<file path="src/rtl/byte_frame_bridge.sv">
// Byte-serial pad bridge: packs RX bytes into operand frames for a wide core
// and streams core results back out MSB-first with a byte strobe.
module byte_frame_bridge #(
  parameter int IN_WORDS  = 4,
  parameter int OUT_WORDS = 1,
  parameter int WORD_W    = 32,
  parameter int SKIP_DUP  = 0
) (
  input  logic                          clk,
  input  logic                          rst_n,
  input  logic [7:0]                    in_byte,
  input  logic                          in_stb,
  input  logic                          in_sof,
  output logic [IN_WORDS*WORD_W-1:0]    frame_data,
  output logic                          frame_valid,
  input  logic                          frame_ready,
  input  logic [OUT_WORDS*WORD_W-1:0]   res_data,
  input  logic                          res_valid,
  output logic                          res_ready,
  output logic [7:0]                    out_byte,
  output logic                          out_stb,
  output logic                          res_tgl,
  output logic                          overrun
);

  localparam int IW  = IN_WORDS * WORD_W;
  localparam int OW  = OUT_WORDS * WORD_W;
  localparam int IB  = IW / 8;
  localparam int OB  = OW / 8;
  localparam int RCW = $clog2(IB + 1);
  localparam int TCW = $clog2(OB + 1);
  localparam logic [RCW-1:0] RX_LAST = RCW'(IB - 1);
  localparam logic [TCW-1:0] TX_LAST = TCW'(OB - 1);

  typedef enum logic { RX_FILL, RX_HOLD } rx_st_e;
  typedef enum logic { TX_IDLE, TX_SEND } tx_st_e;

  rx_st_e          rx_st_q, rx_st_d;
  logic [RCW-1:0]  rx_cnt_q, rx_cnt_d;
  logic [IW-1:0]   frame_q, frame_d;
  logic            ovr_q, ovr_d;

  tx_st_e          tx_st_q, tx_st_d;
  logic [TCW-1:0]  tx_cnt_q, tx_cnt_d;
  logic [OW-1:0]   sh_q, sh_d;
  logic [OW-1:0]   last_q, last_d;
  logic            tgl_q, tgl_d;

  logic            take;
  logic            first;
  logic [RCW-1:0]  cnt_cur;

  always_ff @(posedge clk or negedge rst_n) begin
    if (!rst_n) begin
      rx_st_q  <= RX_FILL;
      rx_cnt_q <= '0;
      frame_q  <= '0;
      ovr_q    <= 1'b0;
      tx_st_q  <= TX_IDLE;
      tx_cnt_q <= '0;
      sh_q     <= '0;
      last_q   <= '0;
      tgl_q    <= 1'b0;
    end else begin
      rx_st_q  <= rx_st_d;
      rx_cnt_q <= rx_cnt_d;
      frame_q  <= frame_d;
      ovr_q    <= ovr_d;
      tx_st_q  <= tx_st_d;
      tx_cnt_q <= tx_cnt_d;
      sh_q     <= sh_d;
      last_q   <= last_d;
      tgl_q    <= tgl_d;
    end
  end

  // A byte arriving with the HOLD handshake starts the next frame.
  always_comb begin
    rx_st_d  = rx_st_q;
    rx_cnt_d = rx_cnt_q;
    frame_d  = frame_q;
    ovr_d    = 1'b0;
    take     = 1'b0;
    first    = 1'b0;
    cnt_cur  = rx_cnt_q;
    unique case (rx_st_q)
      RX_FILL: begin
        if (in_stb) begin
          take  = 1'b1;
          first = in_sof;
        end
      end
      RX_HOLD: begin
        if (frame_ready) begin
          rx_st_d  = RX_FILL;
          rx_cnt_d = '0;
          if (in_stb) begin
            take  = 1'b1;
            first = 1'b1;
          end
        end else if (in_stb) begin
          ovr_d = 1'b1;
        end
      end
      default: ;
    endcase
    if (take) begin
      frame_d = (frame_q << 8) | IW'(in_byte);
      cnt_cur = first ? '0 : rx_cnt_q;
      if (cnt_cur == RX_LAST) begin
        rx_st_d  = RX_HOLD;
        rx_cnt_d = '0;
      end else begin
        rx_st_d  = RX_FILL;
        rx_cnt_d = cnt_cur + RCW'(1);
      end
    end
  end

  // Suppressed duplicates leave the shift register alone so out_byte holds.
  always_comb begin
    tx_st_d  = tx_st_q;
    tx_cnt_d = tx_cnt_q;
    sh_d     = sh_q;
    last_d   = last_q;
    tgl_d    = tgl_q;
    unique case (tx_st_q)
      TX_IDLE: begin
        if (res_valid &&
            !((SKIP_DUP != 0) && (res_data == last_q))) begin
          sh_d     = res_data;
          last_d   = res_data;
          tgl_d    = ~tgl_q;
          tx_st_d  = TX_SEND;
          tx_cnt_d = '0;
        end
      end
      TX_SEND: begin
        if (tx_cnt_q == TX_LAST) begin
          tx_st_d = TX_IDLE;
        end else begin
          tx_cnt_d = tx_cnt_q + TCW'(1);
          sh_d     = sh_q << 8;
        end
      end
      default: ;
    endcase
  end

  assign frame_data  = frame_q;
  assign frame_valid = (rx_st_q == RX_HOLD);
  assign overrun     = ovr_q;
  assign res_ready   = (tx_st_q == TX_IDLE);
  assign out_stb     = (tx_st_q == TX_SEND);
  assign out_byte    = sh_q[OW-1 -: 8];
  assign res_tgl     = tgl_q;

endmodule
</file>
<file path="config.mk">
export PLATFORM = ihp-sg13g2
export DESIGN_NAME = byte_frame_bridge
export DESIGN_NICKNAME = d
export VERILOG_FILES = /design/src/rtl/byte_frame_bridge.sv
export SDC_FILE = /design/constraint.sdc
export NUM_CORES = 1
export LEC_CHECK = 0
export ABC_CLOCK_PERIOD_IN_PS = 1200
export BUFFER_PORTS_ARGS = -buffer_cell sg13g2_buf_2
export CAP_MARGIN = 10
export CORE_MARGIN = 20
export CORE_UTILIZATION = 53
export DETAILED_ROUTE_END_ITERATION = 10
export PLACE_DENSITY_LB_ADDON = 0.08
export SETUP_SLACK_MARGIN = 0.1
export SLEW_MARGIN = 20
export SYNTH_ARGS = -nofsm -noshare
export SYNTH_HDL_FRONTEND = slang
export SYNTH_SLANG_ARGS = --single-unit
</file>
<file path="constraint.sdc">
create_clock -name clk -period 1.2 [get_ports clk]
set_input_delay 0.24 -clock clk [delete_from_list [all_inputs] [get_ports clk]]
set_output_delay 0.24 -clock clk [all_outputs]
set_load 0.02 [all_outputs]
</file>
# == Word level (Yosys, flattened, before mapping) ==
# Index checks and enable logic that the tools add are counted.
# classes
add_sub_neg,2
n_eq_ne,4
muxes,25
n_bitwise,4
n_reduce_logical,5
# op_table
operator,count
128-bit by 8-bit bitwise OR with 128-bit output,1
32-bit two-way mux,2
32-bit one-hot mux with 2 select lines,1
5-bit two-way mux,5
1-bit two-way mux,11
3-bit two-way mux,2
1-bit one-hot mux with 2 select lines,3
3-bit one-hot mux with 2 select lines,1
2-bit AND reduction,3
5-bit by 1-bit adder with 5-bit output (second input constant),1
5-bit by 4-bit == test with 1-bit output (second input constant),1
2-bit != test (second input constant),2
2-bit nonzero test,2
3-bit by 1-bit adder with 3-bit output (second input constant),1
3-bit by 2-bit == test with 1-bit output (second input constant),1
1-bit NOT,3
# word_totals
reg_bits,172
inputBits,46
out_inout_bits,141
elab_cells,48

# == Logic depth before layout (Yosys ltp) ==
# Gate-level depths: netlist (run 1).
# logic_depth
word_depth,7
mapped_depth,6
depth_no_buf,3

# == Least setup slack after synthesis (run 1) ==
# Ideal clock, no wire load.
# synth_timing
path_kind,register -> register
startpoint,"register rx_st_q, in the netlist frame_valid"
endpoint,"register frame_q[57], in the netlist frame_data[57]"
setup_ns,0.123
arrival_time_ns,0.967
required_ns,1.077
setup_slack_ns,0.110
path_stages_with_launch,7
n_path_buf,3
synth_period_minus_slack_ns,1.090
path_cell_list,dfrbpq_1 > nor2b_2 > nand2b_1 > buf_8 > buf_16 > buf_8 > mux2_2
# synth_between
elab_chain_len,2
# synth_lines
element,line,source
start: declaration,38,"rx_st_e rx_st_q, rx_st_d;"
start signal: assignment,65,rx_st_q <= rx_st_d;
1-bit NOT,n/a,
1-bit one-hot mux with 2 select lines *,86,unique case (rx_st_q)
end signal: assignment,67,frame_q <= frame_d;
end: declaration,40,"logic [IW-1:0] frame_q, frame_d;"
# Every way passes the cells marked *; elsewhere a longest branch is shown, timed or not.
# A chain may end at the register's enable or synchronous reset.

# == Worst setup path in the final report (run 1) ==
# layout_timing
startpoint,"register tx_st_q, in the netlist out_stb"
endpoint,output res_ready
# layout_between
elab_chain_len,1
# layout_lines
element,line,source
start: declaration,43,"tx_st_e tx_st_q, tx_st_d;"
start signal: assignment,69,tx_st_q <= tx_st_d;
1-bit NOT (no line),n/a,
end: declaration,19,"output logic res_ready,"
# No other way between the ends.

==> impl_metrics.csv, run 1 <==
group,metric,value,unit
status,outcome,"complete, but fails checks",
status,violations,"max-fanout violations",
synth,synth.top_cells.by_area,"dfrbpq_1, mux2_2, mux2_1",
setup_path,path_cells,"buf_8 > buf_8 > inv_4 > buf_8",
layout,final_layout_size_suffix_gt1_frac,0.515,
setup_path,cp-start-kind,"flop",
detailed_routing,wire_per_inst,30.5,microns
power,p_per_area,1390,mW/mm^2
power,leakage,596,nW
setup_path,max_stage_delay,0.19,ns
worst_hold_path,min_path_type,"input port to flop",
layout,fin_util,0.706,
layout,final_area,0.0166,sq mm
grt,overflow,0,
grt,grt_max_degree,17,
detailed_routing,viasPerCell,5.67,
timing,skew,0.00718,ns
grt,grt_pass1_wl,34800,microns
synth,yosys.area.top_type_share,0.649,
grt,first_global_vias,4956,
setup_path,crit_slowest_cell,"dfrbpq_2",
timing,setup_viol,0,
setup_path,path_buf_inv,4,
clocking,cts_num_sinks,172,
timing,timing.hold.ws,0.0300,ns
setup_path,cp_max_fo,4,
setup_path,critPathCaptureType,"output port",
floorplan,die_w,197,microns
clocking,numCtsBuffers,49,
timing,period_needed,1.05,ns
floorplan,die_y,197,microns
layout,syn_to_final_growth,28.1,%
timing,relSlewSlack,0.913,
synth,yosys_register_bits,172,
placement,globalplace.congestion,0.578,
synth,ys_seq_area_frac,0.649,
placement,dp_slack,0.0653,ns
layout,n_antenna_cell,0,
floorplan,initial_core_util,0.551,
synth,synth_fp_nets,498,
clocking,cts_tree,"done",
setup_path,worstSetupPathType,"flop to output port",
floorplan,n_tap_cell,0,
synth,syn_area_per_cell,28.7,sq um
detailed_routing,vias,4223,
layout,layout.cells.non_filler,745,
placement,place_area,0.0150,sq mm
detailed_routing,drt_first_pass_iters,4,
floorplan,io_pins,187,
timing,period_share,0.874,
timing,drv_fanout,1,
timing,slew_viol_final,0,
synth,synth_top_area_cell,"dfrbpq_1",
clocking,clockBufferDepth,3,
placement,placedCellCount,681,
clocking,cts_hold_buf,0,
placement,portBuffers,186,
setup_path,cp.required,0.96,ns
power,power.total,23.1,mW
clocking,clk_pin_slew,0.03,ns
clocking,clockRootBuffer,"buf_8",
synth,synthCells,452,
setup_path,critPathArrivalTime,0.81,ns
setup_path,cp_common_cell,"buf_8",
detailed_routing,ant_nets,0,
placement,dp_hpwl,17500,microns
synth,synth_cell_types,27,
run,cap_violations,0,
synth,syn_area,0.0130,sq mm
synth,synthFlopType,"dfrbpq_1",
floorplan,num_rows,40,
grt,gr-usage-all-layers,0.0788,
timing,rsz0062_at_grt,"no",
synth,yosys_warnings,1,
detailed_routing,wirelength,22700,microns
setup_path,cp_top_family,"buffers and inverters",
floorplan,coreArea,0.0236,sq mm
floorplan,die-area,0.0386,sq mm
timing,fmax,953,MHz
detailed_routing,post-route-drc-count,0,
timing,worst_pin_slew,0.219,ns
detailed_routing,first_iter_violations,158,
timing,setup_ws,0.151,ns
power,vdd_ir_drop_max,14.3,mV
layout,nets,781,
clocking,clkLatencyLatePin,0.37,ns
layout,nFillCells,979,
grt,antenna_found_initial,0,
timing,hold_viol,0,
clocking,htreeDepth,5,
timing,fin_setup_tns,0,ns
cells in the mapped netlist (all sizes together) (2+ instances only):
library cell / number
a21oi: 3
buf: 33
dfrbpq: 172
inv: 12
mux2: 179
nand2: 12
nand2b: 4
nand3: 3
nor2: 6
nor2b: 3
nor3: 2
o21ai: 13
or2: 2
worst min-delay path: stages:
cell     delay [ns]
buf_2          0.06
nand2_1        0.03
o21ai_1        0.04
kinds of logic after synthesis:
logic type | share of synthesized area
buffers and inverters | 0.0483
XOR/XNOR | 0.00112
AO/OA/AOI/OAI | 0.0123
multiplexers | 0.264
AND/OR/NAND/NOR | 0.0258
flip-flops | 0.649
cell usage in the layout (no fill, tap or decap), types with 2 or more instances in the layout:
master / count
a21oi_1: 3
buf_1: 35
buf_16: 16
buf_2: 207
buf_4: 4
buf_8: 52
dfrbpq_1: 171
inv_1: 23
mux2_1: 79
mux2_2: 100
nand2_1: 12
nand2b_1: 4
nand3_1: 3
nor2_1: 6
nor2b_1: 2
nor3_1: 2
o21ai_1: 13
or2_2: 2
path summary, 6_finish.rpt:
kind,start,endpoint,slack [ns],cells after the start
worst max-delay path,out_stb,res_ready,0.15,4
worst min-delay path,res_data[2],sh_q[2],0.03,3
worst max register to register,out_stb,sh_q[30],0.17,5
worst min register to register,rx_cnt_q[4],rx_cnt_q[4],0.28,2
max in group asynchronous,rst_n,frame_data[82],0.67,4
min in group asynchronous,rst_n,frame_data[23],0.09,1
registers in the layout (all words and copies together), names as in the netlist:
register	cells
frame_data	128
frame_valid	1
out_stb	1
overrun	1
res_tgl	1
rx_cnt_q	5
sh_q	32
tx_cnt_q	3
power by group:
group          total (mW)  switching (mW)  internal (mW)
registers            11.8            1.01           10.8
logic                5.53            2.46           3.07
clock network        5.79            1.81           3.98
final cells by class:
class                      count  area, sq um  share of cell area
timing repair buffer         265         2640               0.158
sequential                   172         8430               0.506
clock inverter                12         65.3             0.00392
multi-input combinational    235         3940               0.237
clock buffer                  49         1500              0.0904
inverter                      12         70.8             0.00425
metal layers:
metal	track usage	part of all wire	up-vias	routed length, microns
Metal5	0	0	-	0
Metal4	0	0.0078	0	178
Metal3	0.133	0.47	21	10600
Metal2	0.188	0.52	1893	11900
Metal1	-	-	2309	-
timing repair:
item / CTS / global route
gates cloned: 0 / 0
setup buffers: 2 / 1
endpoints found under the setup margin: 2 / 13
gates resized for setup: 10 / 5
pin swaps: 0 / 0
Power figures use the tool's default switching activity.
==> inputs of run 2 (changes only) <==
--- a/config.mk
+++ b/config.mk
@@ -12,6 +12,7 @@
 export CORE_UTILIZATION = 53
 export DETAILED_ROUTE_END_ITERATION = 10
 export PLACE_DENSITY_LB_ADDON = 0.08
+export REMOVE_ABC_BUFFERS = 1
 export SETUP_SLACK_MARGIN = 0.1
 export SLEW_MARGIN = 20
 export SYNTH_ARGS = -nofsm -noshare
==> run 2 against run 1 <==
- the run still ends with max-fanout violations unresolved
- register-to-register slack got worse by 0.02 ns
- total power rose by 0.47%
- final cell count rose by 0.13%
- via count rose by 1.0%
- clock power barely moved
- hold slack improved by 0.0035 ns
- non-clock buffer count rose by 1
- design area rose by 0.15%
- critical path type is now flop to flop
- largest cell class unchanged
==> impl_metrics.csv, run 2 (synthesis results as in run 1) <==
group,metric,value,unit
run,cap_violations,0,
timing,rsz0062_at_grt,"yes",
grt,overflow,0,
timing,period_share,0.872,
layout,multi_input_area,0.00394,sq mm
timing,setup_viol,0,
power,power_switching,5.36,mW
clocking,clockRootBuffer,"buf_8",
floorplan,n_tap_cell,0,
clocking,clk_pin_slew,0.03,ns
power,combPwrFrac,0.241,
setup_path,ff2ff_path_depth,4,
status,outcome,"complete, but fails checks",
floorplan,initial_core_util,0.551,
placement,globalplace.congestion,0.591,
clocking,clkLatencyLatePin,0.37,ns
power,p_clk_frac,0.249,
worst_hold_path,holdPathStages,3,
power,vdd_ir_drop_max,13.4,mV
grt,first_global_vias,4885,
power,p_per_area,1390,mW/mm^2
detailed_routing,drt_first_pass_iters,4,
setup_path,r2r_start,"out_stb",
detailed_routing,viasPerCell,5.72,
clocking,cts_num_sinks,172,
timing,drv_fanout,1,
detailed_routing,post-route-drc-count,0,
timing,skew,0.00693,ns
setup_path,cp-start-kind,"flop",
detailed_routing,vias,4267,
clocking,clockBufferDepth,3,
setup_path,rr_endpoint,"sh_q[23]",
timing,hold_viol,0,
worst_hold_path,hold_path_end,"sh_q[6]",
timing,slew_viol_final,0,
timing,worst_pin_slew,0.240,ns
layout,final_cell_mix,"buf_2, dfrbpq_1, mux2_2",
layout,n_antenna_cell,0,
layout,final_common_cell,"buf_2",
layout,final_layout_size_suffix_gt1_frac,0.508,
floorplan,die_y,197,microns
layout,final_area,0.0167,sq mm
setup_path,cp_max_fo,8,
grt,grt_pass1_wl,35300,microns
grt,grt_max_degree,17,
grt,antenna_found_initial,0,
detailed_routing,first_iter_violations,138,
floorplan,num_rows,40,
timing,fin_setup_tns,0,ns
timing,relSlewSlack,0.904,
clocking,cts_tree,"done",
floorplan,die-area,0.0386,sq mm
floorplan,die_w,197,microns
layout,nFillCells,1007,
grt,gr-usage-all-layers,0.0797,
power,swShare,0.231,
detailed_routing,ant_nets,0,
layout,largest_reg_flops,128,
timing,period_needed,1.05,ns
placement,portBuffers,186,
setup_path,critPathCaptureType,"flop",
setup_path,cp.required,1.45,ns
setup_path,worstSetupPathType,"flop to flop",
floorplan,coreArea,0.0236,sq mm
setup_path,r2r_setup_slack,0.15,ns
floorplan,io_pins,187,
layout,regArea,0.00843,sq mm
detailed_routing,wirelength,23300,microns
power,leakage,589,nW
status,violations,"max-fanout violations",
layout,syn_to_final_growth,28.3,%
setup_path,critPathArrivalTime,1.30,ns
timing,fmax,956,MHz
clocking,numCtsBuffers,49,
worst_hold_path,worstHoldStart,"res_data[6]",
clocking,htreeDepth,5,
layout,fin_util,0.707,
power,intPower,17.8,mW
worst_hold_path,min_path_type,"input port to flop",
placement,dp_hpwl,17800,microns
placement,place_area,0.0149,sq mm
power,power_frac_seq,0.509,
layout,nets,782,
detailed_routing,wire_per_inst,31.2,microns
## run 2: changes by cell type in the layout (fill, tap and decap cells not counted), sizes merged
| cell | previous run | this run |
|---|---|---|
| buf | 314 | 315 |
## run 2: final cells by class
cell class / count / share of cell area
clock buffers: 49 / 0.0902
flip-flops and latches: 172 / 0.506
clock inverters: 12 / 0.00392
repair buffers: 266 / 0.159
multi-input cells: 235 / 0.237
inverters: 12 / 0.00468
## run 2: per-stage QoR
step | setup WS (ns) | total power, mW | std cells | hold slack, ns
6_report | 0.154 | 23.2 | 746 | 0.0335
5_1_grt | 0.0893 | 24.1 | 746 | 0.00691
4_1_cts | 0.112 | 23.3 | 742 | 0.0113
3_5_place_dp | 0.0466 | 17.3 | 680 | 0.269
3_3_place_gp | 0.0567 | 17.2 | 679 | 0.263
2_1_floorplan | -2.56 | 15.1 | 419 | 0.254
## run 2: power by group through the flow
stage	clock network (mW)	logic, mW	registers (mW)
2_1_floorplan	0	2.47	12.7
3_3_place_gp	0	5.36	11.8
3_5_place_dp	0	5.42	11.9
4_1_cts	5.87	5.61	11.9
5_1_grt	6.13	5.97	12.0
6_report	5.79	5.60	11.8
## run 2: repair_timing
action                                  in CTS  in global routing
setup buffers                                1                  4
pin swaps                                    0                  0
cloned                                       0                  0
resized for setup                           14                  8
hold buffers                                 0                  0
endpoints found under the setup margin       3                 42
## run 2: worst max-delay path by stage
stage | startpoint | end | slack [ns] | cells past startpoint
2_1_floorplan | frame_valid | frame_data[0] | -2.56 | 3
3_3_place_gp | frame_ready | frame_data[9] | 0.06 | 7
3_5_place_dp | frame_ready | frame_data[9] | 0.05 | 7
4_1_cts | out_stb | res_ready | 0.11 | 4
5_1_grt | out_stb | sh_q[23] | 0.09 | 4
6_report | out_stb | sh_q[23] | 0.15 | 4
## run 2: routing by layer
metal,track usage,part of all wire,up-vias,routed length [microns]
Metal5,0,0,-,0
Metal1,-,-,2296,-
Metal3,0.132,0.47,18,10900
Metal2,0.194,0.53,1953,12300
Metal4,0,0.0043,0,100
## run 2: worst max-delay path: stages (launching register included)
cell	delay, ns
dfrbpq_2	0.19
buf_1	0.08
mux2_1	0.22
buf_1	0.23
mux2_1	0.21
